`src/rtl/accum_pkg.sv`:
```
// Shared types and default widths for the packet accumulator stage.
package accum_pkg;

    localparam int N_DEF  = 4;
    localparam int CW_DEF = 8;

    typedef enum logic [1:0] {
        IDLE  = 2'd0,
        ACCUM = 2'd1,
        HOLD  = 2'd2
    } state_t;

endpackage : accum_pkg

```
`src/rtl/accum_stage_if.sv`:
```
// Operand-in / result-out handshake bundle for accum_stage.
interface accum_stage_if
    import accum_pkg::*;
#(
    parameter int N  = N_DEF,
    parameter int CW = CW_DEF
);

    logic          in_valid;
    logic          in_ready;
    logic [N-1:0]  in_data;
    logic          in_last;
    logic          out_valid;
    logic          out_ready;
    logic [N-1:0]  out_sum;
    logic          out_ovf;
    logic [CW-1:0] out_count;

    modport master (
        output in_valid, in_data, in_last, out_ready,
        input  in_ready, out_valid, out_sum, out_ovf, out_count
    );

    modport slave (
        input  in_valid, in_data, in_last, out_ready,
        output in_ready, out_valid, out_sum, out_ovf, out_count
    );

endinterface : accum_stage_if

```
`src/rtl/ripple_carry_adder.sv`:
```
// N-bit ripple-carry adder built from a chain of full-adder cells.
module ripple_carry_adder #(
    parameter int N = 4
) (
    input  logic [N-1:0] a,
    input  logic [N-1:0] b,
    input  logic         cin,
    output logic [N-1:0] sum,
    output logic         cout
);

    logic [N:0] carry;

    assign carry[0] = cin;

    for (genvar i = 0; i < N; i++) begin : g_fa
        assign sum[i]     = a[i] ^ b[i] ^ carry[i];
        assign carry[i+1] = (a[i] & b[i]) | (carry[i] & (a[i] ^ b[i]));
    end

    assign cout = carry[N];

endmodule : ripple_carry_adder

```
`src/rtl/accum_stage.sv`:
```
// Sums the beats of a packet, tracks carry-out and beat count, and holds the
// result until downstream takes it.
module accum_stage
    import accum_pkg::*;
#(
    parameter int N  = N_DEF,
    parameter int CW = CW_DEF
) (
    input  logic          clk,
    input  logic          rst_n,
    accum_stage_if.slave  bus
);

    state_t        state, state_nxt;
    logic [N-1:0]  acc,   acc_nxt;
    logic          ovf,   ovf_nxt;
    logic [CW-1:0] count, count_nxt;

    logic [N-1:0]  add_sum;
    logic          add_cout;
    logic          accept;

    ripple_carry_adder #(.N(N)) u_adder (
        .a    (acc),
        .b    (bus.in_data),
        .cin  (1'b0),
        .sum  (add_sum),
        .cout (add_cout)
    );

    assign bus.in_ready  = (state != HOLD);
    assign bus.out_valid = (state == HOLD);
    assign bus.out_sum   = acc;
    assign bus.out_ovf   = ovf;
    assign bus.out_count = count;

    assign accept = bus.in_valid && bus.in_ready;

    // NOTE: every next-state signal gets its hold value first so no path
    // through the case leaves it unassigned and infers a latch.
    always_comb begin
        state_nxt = state;
        acc_nxt   = acc;
        ovf_nxt   = ovf;
        count_nxt = count;
        unique case (state)
            IDLE: begin
                if (accept) begin
                    acc_nxt   = bus.in_data;
                    ovf_nxt   = 1'b0;
                    count_nxt = CW'(1);
                    state_nxt = bus.in_last ? HOLD : ACCUM;
                end
            end
            ACCUM: begin
                if (accept) begin
                    acc_nxt   = add_sum;
                    ovf_nxt   = ovf | add_cout;
                    count_nxt = (count == '1) ? count : count + CW'(1);
                    state_nxt = bus.in_last ? HOLD : ACCUM;
                end
            end
            HOLD: begin
                // Result registers stay put so the next packet's first beat
                // is the only thing that clears them.
                if (bus.out_ready) begin
                    state_nxt = IDLE;
                end
            end
            default: begin
                state_nxt = IDLE;
            end
        endcase
    end

    // NOTE: state registers use non-blocking assignments so all of them
    // update together from the values sampled before the edge.
    // NOTE: the whole datapath is reset (no memories here), so an aborted
    // packet never leaks a partial sum into the next one.
    always_ff @(posedge clk or negedge rst_n) begin
        if (!rst_n) begin
            state <= IDLE;
            acc   <= '0;
            ovf   <= 1'b0;
            count <= '0;
        end else begin
            state <= state_nxt;
            acc   <= acc_nxt;
            ovf   <= ovf_nxt;
            count <= count_nxt;
        end
    end

endmodule : accum_stage

```
`src/flat_wrapper.sv`:
```
// flat-port wrapper written by rule: the top's interface ports become plain ports
module accum_stage_flat import accum_pkg::*;
#(
    parameter int N  = N_DEF,
    parameter int CW = CW_DEF
)
  (clk, rst_n, bus_in_valid, bus_in_data, bus_in_last, bus_out_ready, bus_in_ready, bus_out_valid, bus_out_sum, bus_out_ovf, bus_out_count);
  accum_stage_if #(.N(N), .CW(CW)) bus_i ();
  input  logic clk;
  input  logic rst_n;
  input wire logic [$bits(bus_i.in_valid)-1:0] bus_in_valid;
  input wire logic [$bits(bus_i.in_data)-1:0] bus_in_data;
  input wire logic [$bits(bus_i.in_last)-1:0] bus_in_last;
  input wire logic [$bits(bus_i.out_ready)-1:0] bus_out_ready;
  output wire logic [$bits(bus_i.in_ready)-1:0] bus_in_ready;
  output wire logic [$bits(bus_i.out_valid)-1:0] bus_out_valid;
  output wire logic [$bits(bus_i.out_sum)-1:0] bus_out_sum;
  output wire logic [$bits(bus_i.out_ovf)-1:0] bus_out_ovf;
  output wire logic [$bits(bus_i.out_count)-1:0] bus_out_count;
  assign bus_i.in_valid = bus_in_valid;
  assign bus_i.in_data = bus_in_data;
  assign bus_i.in_last = bus_in_last;
  assign bus_i.out_ready = bus_out_ready;
  assign bus_in_ready = bus_i.in_ready;
  assign bus_out_valid = bus_i.out_valid;
  assign bus_out_sum = bus_i.out_sum;
  assign bus_out_ovf = bus_i.out_ovf;
  assign bus_out_count = bus_i.out_count;
  accum_stage #(.N(N), .CW(CW)) u_core (.clk(clk), .rst_n(rst_n), .bus(bus_i));
endmodule
```
`config.mk`:
```
export PLATFORM = asap7
export DESIGN_NAME = accum_stage_flat
export DESIGN_NICKNAME = d
export VERILOG_FILES = /design/src/rtl/accum_pkg.sv /design/src/rtl/accum_stage_if.sv /design/src/rtl/ripple_carry_adder.sv /design/src/rtl/accum_stage.sv /design/src/flat_wrapper.sv
export SDC_FILE = /design/constraint.sdc
export NUM_CORES = 1
export LEC_CHECK = 0
export BUFFER_PORTS_ARGS = -buffer_cell BUFx2_ASAP7_75t_R
export CAP_MARGIN = 20
export CELL_PAD_IN_SITES_DETAIL_PLACEMENT = 0
export CELL_PAD_IN_SITES_GLOBAL_PLACEMENT = 2
export CORE_UTILIZATION = 34
export CORNER = BC
export CTS_CLUSTER_SIZE = 8
export DETAILED_ROUTE_END_ITERATION = 10
export PLACE_DENSITY = 0.9
export SLEW_MARGIN = 20
export SYNTH_ARGS = -nofsm -noshare
export SYNTH_HDL_FRONTEND = slang
export SYNTH_HIERARCHICAL = 1
export SYNTH_MINIMUM_KEEP_SIZE = 0
export SYNTH_SLANG_ARGS = --single-unit
```
`constraint.sdc`:
```
# times in ps, capacitances in fF
create_clock -name clk -period 300 [get_ports clk]
set_input_delay 30 -clock clk [delete_from_list [all_inputs] [get_ports clk]]
set_output_delay 30 -clock clk [all_outputs]
set_load 2 [all_outputs]
```
==> impl_metrics.tcl, run 1 <==
set metrics [dict create \
    cts.reportedPaths.clkPinSlew_ps 20 \
    status "complete, no violations" \
    clock_sinks 15 \
    synthArstFlopShare_pct 100 \
    grt_pass1_wl_um 424 \
    avgViaCountPerCell 5.35 \
    cts-root-buf "BUFx2" \
    netlist.area_leader.share_pct 41.2 \
    area_growth_pct 25.9 \
    final.setup_skew_ps 2.33 \
    synthTopCellsByArea "DFFASRHQNx1 (41%), INVx1 (7.0%), OA211x2 (6.8%)" \
    io_buffers 23 \
    worstMarginPinSlew_ps 98.3 \
    dieArea_um2 70.0 \
    fin_crit_sh_pct 85.9 \
    nets 157 \
    final_util_pct 44.3 \
    cts_tree "done" \
    hold_viol 0 \
    fmax_mhz 3880 \
    dp.final_hpwl_um 201 \
    totalWireLength_um 249 \
    cellPowerDensity_mw_per_mm2 15600 \
    finalCriticalPeriod_ps 258 \
    vias 1011 \
    synth.distinct_cells 31 \
    min_path_type "in2async" \
    cp_max_fo 2 \
    drive_above_1_share_pct 38.5 \
    dr.pass1.iters 2 \
    grt_usage_pct 4.86 \
    wl_per_cell_um 1.32 \
    synth-seq-cells 15 \
    ant_nets 0 \
    grt.overflow.total 0 \
    cts_setup_buffers 0 \
    route.detailed.drc 0 \
    rsz0062_at_grt "false" \
    maxSlewHeadroom_pct 69.3 \
    clk_latency_ps 32 \
    crit_arrival_ps 278 \
    seq_area_frac_synth_pct 41.2 \
    die_height_um 8.37 \
    initial_utilization_pct 35.2 \
    gp_congestion 0.481 \
    endpoint_kind "flop" \
    syn_area_um2 13.8 \
    synth_ff_type "DFFASRHQNx1" \
    critPathKind "reg2reg" \
    cp.required_ps 320 \
    drtIter0Drc 33 \
    numCtsBuffers 3 \
    num_rows 23 \
    cts_hold_buffers 0 \
    grt_pass1_vias 1030 \
    yosysTopAreaCell "DFFASRHQNx1" \
    critPathLaunchType "flop" \
    grt_max_degree 16 \
    clk_path_buf_depth 2 \
    die_x_um 8.37 \
    maxCapViolations 0 \
    antennaDiodeCount 0 \
    ir_drop_v 0.00327 \
    pin_count 24 \
    tns_ps 0 \
    synth_top_cells_by_count "INVx1 (22), DFFASRHQNx1 (15), INVx3 (8), NAND2x1 (8), OA211x2 (8)" \
    postCtsResizedCells 0 \
    p_leak_nw 8.19 \
    avgSynthCellArea_um2 0.130 \
    setup_violations 0 \
    yosys.cell_count.top_type "INVx1" \
    synthCells 106 \
    htreeDepth 1 \
    fp.coreArea_um2 39.2 \
    slew_viol_final 0 \
    ys_warn_count 34 \
]
==> per-layer routing <==
layer	track usage (%)	wire, um	share of wire [%]	up-vias
M7	0	0	0	-
M1	-	-	-	385
M3	10.2	127	51	40
M6	0	0	0	0
M2	9.52	93	37	567
M4	1.94	15	6.0	19
M5	2.16	13	5.2	0
==> stage by stage <==
stage / hold slack [ps] / cells / total power, mW / worst slack (ps) / cell area (um^2)
detailed placement: 36.0 / 185 / 0.231 / 44.3 / 17.1
floorplan: 13.1 / 120 / 0.202 / 47.1 / 14.4
finish: 0.757 / 189 / 0.270 / 42.2 / 17.4
global route: 0.502 / 189 / 0.281 / 31.2 / 17.4
global placement: 36.1 / 185 / 0.229 / 48.0 / 17.1
CTS: 1.11 / 189 / 0.273 / 41.9 / 17.4
==> registers in the layout (all words and copies together), names as in the netlist <==
signal                cells
u_core/bus.out_count      8
u_core/bus.out_sum        4
u_core/state              2
u_core/bus.out_ovf        1
==> cells by family after synthesis <==
group                    count (synthesis)  synth area share, %
AO/OA/AOI/OAI                           25                 20.4
adder cells (fa/ha/maj)                  4                 5.92
buffers and inverters                   34                 13.7
flip-flops                              15                 41.2
other                                    2                0.634
AND/OR/NAND/NOR                         26                 18.1
==> worst max-delay path, stage by stage, from the launching register on <==
cell	delay (ps)
DFFASRHQNx1	47
INVx1	14
FAx1	25
INVx3	8
FAx1	22
INVx3	8
FAx1	22
INVx3	8
FAx1	45
INVx3	8
INVx1	6
OA211x2	22
AOI21x1	9
==> worst paths after layout <==
check                                          end                   from  slack, ps  cells past startpoint
max reg2reg                  u_core/bus.out_sum[3]  u_core/bus.out_sum[0]         42                     12
min reg2reg                  u_core/bus.out_sum[3]  u_core/bus.out_sum[3]         39                      1
max                          u_core/bus.out_sum[3]  u_core/bus.out_sum[0]         42                     12
min                        u_core/bus.out_count[1]                  rst_n        0.8                      1
min in group clk                   u_core/state[1]            bus_in_last         10                      2
max in group asynchronous          u_core/state[0]                  rst_n        288                      1
==> cell usage in the layout (no fill, tap or decap), drive strengths merged <==
cell type,Yosys,layout
AND2,2,2
AND3,1,1
AND4,2,2
AND5,1,1
AO21,5,5
AO221,1,1
AO32,1,1
AOI21,4,4
AOI22,1,1
BUF,4,27
DFFASRHQN,15,15
FA,4,4
INV,30,30
NAND2,9,9
NOR2,2,2
OA21,2,2
OA211,8,8
OAI21,3,3
OR2,3,3
OR3,4,4
OR4,2,2
TIEHI,1,15
TIELO,1,1
==> power breakdown <==
group / internal (mW) / total (mW) / switching, mW
clock network: 0.0178 / 0.0423 / 0.0245
logic: 0.0595 / 0.126 / 0.0662
registers: 0.0819 / 0.102 / 0.0200
==> final cells by class <==
cell class	instances	area [um^2]
well taps	46	1.34
tie cells	16	0.700
multi-input cells	55	6.12
flip-flops and latches	15	5.69
repair buffers	23	1.68
inverters	30	1.55
clock buffers	4	0.292
fillers	226	21.9
Power figures use the tool's default switching activity.
==> inputs of run 2 (changes only) <==
--- a/config.mk
+++ b/config.mk
@@ -7,13 +7,13 @@
 export LEC_CHECK = 0
 export BUFFER_PORTS_ARGS = -buffer_cell BUFx2_ASAP7_75t_R
 export CAP_MARGIN = 20
-export CELL_PAD_IN_SITES_DETAIL_PLACEMENT = 0
-export CELL_PAD_IN_SITES_GLOBAL_PLACEMENT = 2
-export CORE_UTILIZATION = 34
+export CELL_PAD_IN_SITES_DETAIL_PLACEMENT = 1
+export CELL_PAD_IN_SITES_GLOBAL_PLACEMENT = 1
+export CORE_UTILIZATION = 42
 export CORNER = BC
 export CTS_CLUSTER_SIZE = 8
 export DETAILED_ROUTE_END_ITERATION = 10
-export PLACE_DENSITY = 0.9
+export PLACE_DENSITY = 0.91
 export SLEW_MARGIN = 20
 export SYNTH_ARGS = -nofsm -noshare
 export SYNTH_HDL_FRONTEND = slang
==> impl_metrics.tcl, run 2 (synthesis gave the netlist of run 1 again) <==
set metrics [dict create \
    fin_ws_ps 42.7 \
    p_switching_mw 0.112 \
    r2r_end "u_core/bus.out_sum[3]" \
    pin_count 24 \
    drtIter0Drc 22 \
    cellPowerDensity_mw_per_mm2 15700 \
    cts-root-buf "BUFx2" \
    final_design_area_no_fill_um2 17.2 \
    final-seq-area_um2 5.69 \
    p_total_mw 0.271 \
    postCtsResizedCells 0 \
    p_leak_nw 8.19 \
    critPathLaunchType "flop" \
    route.detailed.drc 0 \
    fin_crit_sh_pct 85.8 \
    nets 157 \
    hold_viol 0 \
    crit_cells 12 \
    cp_slowest_cell "DFFASRHQNx1" \
    worst-path-buf-inv 6 \
    finalCriticalPeriod_ps 257 \
    gp_congestion 0.483 \
    ant_nets 0 \
    crit_arrival_ps 277 \
    internal_power_mw 0.159 \
    vias 1019 \
    initial_utilization_pct 45.0 \
    mostFrequentLayoutCell "BUFx2" \
    slowest_delay_ps 47 \
    r2r_slack_ps 43 \
    dr.pass1.iters 3 \
    pwr-share-comb_pct 46.7 \
    drive_above_1_share_pct 38.5 \
    totalWireLength_um 275 \
    grt_pass1_wl_um 459 \
    layout_common_cells "BUFx2 (27), INVx1 (22), DFFASRHQNx1 (15), TIEHIx1 (15)" \
    clock_sinks 15 \
    grt_pass1_vias 1062 \
    endpoint_kind "flop" \
    die_x_um 7.73 \
    clk_latency_ps 31 \
    cts_tree "done" \
    maxSlewHeadroom_pct 68.8 \
    cts_hold_buffers 0 \
    p_clk_share_pct 15.5 \
    htreeDepth 1 \
    dp.final_hpwl_um 224 \
    fillCellCount 238 \
    cp.required_ps 320 \
    placed_area_um2 16.9 \
    slew_viol_final 0 \
    ir_drop_v 0.00592 \
    startpoint "u_core/bus.out_sum[0]" \
    avgViaCountPerCell 5.57 \
    min_path_type "in2async" \
    cts.reportedPaths.clkPinSlew_ps 20 \
    place_ws_ps 43.3 \
    final.setup_skew_ps 1.86 \
    rsz0062_at_grt "false" \
    crit_chain "INVx1, FAx1, INVx3, FAx1, INVx3, FAx1, INVx3, FAx1, INVx3, INVx1, OA211x2, AOI21x1" \
    num_rows 20 \
    switching_share_pct 41.2 \
    holdWs_ps 1.16 \
    dp_cells 179 \
    r2r_start "u_core/bus.out_sum[0]" \
    cp_max_fo 2 \
    die_height_um 7.73 \
    io_buffers 23 \
    grt.overflow.total 0 \
    rr_worst_depth 12 \
    final_util_pct 56.1 \
    antennaDiodeCount 0 \
    tns_ps 0 \
    fp.coreArea_um2 30.6 \
    crit_family "adder cells" \
    wl_per_cell_um 1.50 \
    critPathKind "reg2reg" \
    setup_violations 0 \
    cts_setup_buffers 0 \
    area_growth_pct 24.6 \
    grt_usage_pct 6.03 \
    status "complete, no violations" \
    pwr-share-seq_pct 37.8 \
    final_cell_count_no_fill 183 \
    worstMarginPinSlew_ps 99.7 \
    clk_path_buf_depth 2 \
    largest_reg_flops 8 \
    fmax_mhz 3890 \
    dieArea_um2 59.8 \
    maxCapViolations 0 \
    grt_max_degree 16 \
    numCtsBuffers 3 \
    multi_input_area_um2 6.12 \
]
## run 2: cell counts in the layout (fill, tap and decap cells not counted)
Identical to the previous run, type by type.
## run 2: per-layer routing
metal | routed length (um) | track usage [%] | vias to the layer above
M1 | - | - | 385
M3 | 146 | 13.7 | 52
M7 | 0 | 0 | -
M5 | 10 | 1.72 | 0
M6 | 0 | 0 | 0
M2 | 93 | 11.4 | 565
M4 | 25 | 2.24 | 17
## run 2: layout make-up
| cell class | count | area share, % |
|---|---|---|
| clock buffer | 4 | 1.70 |
| inverter | 30 | 8.99 |
| tie | 16 | 4.07 |
| sequential | 15 | 33.1 |
| timing repair buffer | 23 | 9.75 |
| tap | 40 | 6.79 |
| multi-input combinational | 55 | 35.6 |
## run 2: worst register-to-register path: stages (launching register included)
cell	delay, ps
DFFASRHQNx1	47
INVx1	15
FAx1	25
INVx3	8
FAx1	22
INVx3	8
FAx1	22
INVx3	8
FAx1	44
INVx3	8
INVx1	6
OA211x2	22
AOI21x1	10
## run 2: worst max path at each step
stage                                 end  slack, ps
global route        u_core/bus.out_sum[3]         31
global placement    u_core/bus.out_sum[3]         48
detailed placement  u_core/bus.out_sum[3]         43
finish              u_core/bus.out_sum[3]         43
CTS                 u_core/bus.out_sum[3]         41
floorplan           u_core/bus.out_sum[3]         47
## run 2: power groups by stage
stage / Clock (mW) / Sequential (mW) / Combinational (mW)
4_1_cts: 0.0423 / 0.102 / 0.128
2_1_floorplan: 0 / 0.0974 / 0.105
3_5_place_dp: 0 / 0.104 / 0.127
6_report: 0.0421 / 0.102 / 0.126
3_3_place_gp: 0 / 0.103 / 0.125
5_1_grt: 0.0443 / 0.104 / 0.133
==> inputs of run 3 (changes only) <==
--- a/config.mk
+++ b/config.mk
@@ -5,15 +5,15 @@
 export SDC_FILE = /design/constraint.sdc
 export NUM_CORES = 1
 export LEC_CHECK = 0
-export BUFFER_PORTS_ARGS = -buffer_cell BUFx2_ASAP7_75t_R
 export CAP_MARGIN = 20
 export CELL_PAD_IN_SITES_DETAIL_PLACEMENT = 1
 export CELL_PAD_IN_SITES_GLOBAL_PLACEMENT = 1
-export CORE_UTILIZATION = 42
+export CORE_UTILIZATION = 47
 export CORNER = BC
 export CTS_CLUSTER_SIZE = 8
 export DETAILED_ROUTE_END_ITERATION = 10
-export PLACE_DENSITY = 0.91
+export DONT_BUFFER_PORTS = 1
+export PLACE_DENSITY = 0.9
 export SLEW_MARGIN = 20
 export SYNTH_ARGS = -nofsm -noshare
 export SYNTH_HDL_FRONTEND = slang
==> impl_metrics.tcl, run 3 (synthesis gave the netlist of run 1 again) <==
set metrics [dict create \
    drtIter0Drc 24 \
    r2r_start "u_core/bus.out_sum[0]" \
    initial_utilization_pct 50.3 \
    setup_violations 0 \
    dieArea_um2 55.0 \
    numCtsBuffers 3 \
    gp_congestion 0.484 \
    area_growth_pct 13.6 \
    grt_usage_pct 6.28 \
    slew_viol_final 0 \
    fin_ws_ps 34.8 \
    fmax_mhz 3770 \
    wl_per_cell_um 1.65 \
    antennaDiodeCount 0 \
    crit_arrival_ps 286 \
    r2r_slack_ps 35 \
    r2r_end "u_core/bus.out_sum[3]" \
    pwr-share-seq_pct 40.6 \
    io_buffers 0 \
    layout_common_cells "INVx1 (22), DFFASRHQNx1 (15), TIEHIx1 (15)" \
    hold_viol 0 \
    ant_nets 0 \
    dp.final_hpwl_um 213 \
    final.setup_skew_ps 2.39 \
    min_path_type "in2reg" \
    vias 914 \
    fin_crit_sh_pct 88.4 \
    die_x_um 7.42 \
    totalWireLength_um 266 \
    grt_pass1_vias 972 \
    cellPowerDensity_mw_per_mm2 16100 \
    p_switching_mw 0.106 \
    postCtsResizedCells 0 \
    critPathLaunchType "flop" \
    rsz0062_at_grt "false" \
    tns_ps 0 \
    avgViaCountPerCell 5.68 \
    clock_sinks 15 \
    route.detailed.drc 0 \
    grt_max_degree 16 \
    switching_share_pct 42.2 \
    nets 137 \
    maxCapViolations 0 \
    fillCellCount 210 \
    largest_reg_flops 8 \
    cp_max_fo 2 \
    internal_power_mw 0.146 \
    dr.pass1.iters 2 \
    maxSlewHeadroom_pct 68.8 \
    clk_path_buf_depth 2 \
    ir_drop_v 0.00550 \
    worstHoldEndpoint "u_core/state[0]" \
    htreeDepth 1 \
    place_ws_ps 36.8 \
    p_clk_share_pct 16.6 \
    drive_above_1_share_pct 28.5 \
    cts_tree "done" \
    endpoint_kind "flop" \
    clk_latency_ps 32 \
    die_height_um 7.42 \
    pin_count 24 \
    mostFrequentLayoutCell "INVx1" \
    finalCriticalPeriod_ps 265 \
    status "complete, no violations" \
    p_leak_nw 7.12 \
    holdPathStages 1 \
    hold_start "bus_in_valid" \
    cts.reportedPaths.clkPinSlew_ps 20 \
    dp_cells 154 \
    critPathKind "reg2reg" \
    rr_worst_depth 12 \
    num_rows 19 \
    pwr-share-comb_pct 42.8 \
    grt.overflow.total 0 \
    cp.required_ps 320 \
    fp.coreArea_um2 27.4 \
    final_cell_count_no_fill 161 \
    cts-root-buf "BUFx2" \
    grt_pass1_wl_um 452 \
    worstMarginPinSlew_ps 99.8 \
]
## run 3: worst max-delay path by stage
stage                               start                    end  slack, ps
finish              u_core/bus.out_sum[0]  u_core/bus.out_sum[3]         35
global route        u_core/bus.out_sum[0]  u_core/bus.out_sum[3]         28
CTS                 u_core/bus.out_sum[0]  u_core/bus.out_sum[3]         34
detailed placement  u_core/bus.out_sum[0]  u_core/bus.out_sum[3]         37
global placement    u_core/bus.out_sum[0]  u_core/bus.out_sum[3]         42
floorplan           u_core/bus.out_sum[0]  u_core/bus.out_sum[3]         47
## run 3: final cells by class
class | instances | area, um^2 | area share (%)
well taps | 38 | 1.11 | 7.07
flip-flops and latches | 15 | 5.69 | 36.3
repair buffers | 3 | 0.219 | 1.40
multi-input cells | 55 | 6.12 | 39.1
tie cells | 16 | 0.700 | 4.47
clock buffers | 4 | 0.292 | 1.86
inverters | 30 | 1.55 | 9.86
## run 3: routing by layer
layer / GRT usage, % / routed length (um) / part of all wire, % / up-vias
M3: 13.0 / 139 / 52 / 43
M7: 0 / 0 / 0 / -
M5: 1.55 / 10 / 3.8 / 0
M6: 0 / 0 / 0 / 0
M4: 3.19 / 26 / 9.8 / 13
M1: - / - / - / 345
M2: 12.9 / 89 / 33 / 513
## run 3: what timing repair did
item | 4_1_cts | 5_1_grt
endpoints found under the hold margin | 16 | 2
hold buffers | 2 | 1
setup buffers | 0 | 0
## run 3: metrics by stage
stage                     utilization, %  total power, mW  hold slack [ps]  cell area [um^2]
after floorplan                        -            0.202             13.1              14.4
after global placement              55.3            0.207             13.4              15.2
after detailed placement            55.3            0.211             13.4              15.2
after CTS                           56.9            0.254             1.71              15.6
after global routing                57.2            0.263             3.19              15.7
final                               57.2            0.252             4.65              15.7
## run 3: power groups by stage
stage | clock network (mW) | registers [mW] | logic [mW]
finish | 0.0418 | 0.102 | 0.108
global route | 0.0448 | 0.104 | 0.114
CTS | 0.0425 | 0.102 | 0.109
detailed placement | 0 | 0.104 | 0.106
global placement | 0 | 0.103 | 0.103
floorplan | 0 | 0.0974 | 0.105
## run 3: worst max-delay path, stage by stage, from the launching register on
cell,delay (ps)
DFFASRHQNx1,48
INVx1,18
FAx1,26
INVx3,8
FAx1,23
INVx3,8
FAx1,22
INVx3,8
FAx1,45
INVx3,8
INVx1,6
OA211x2,23
AOI21x1,10
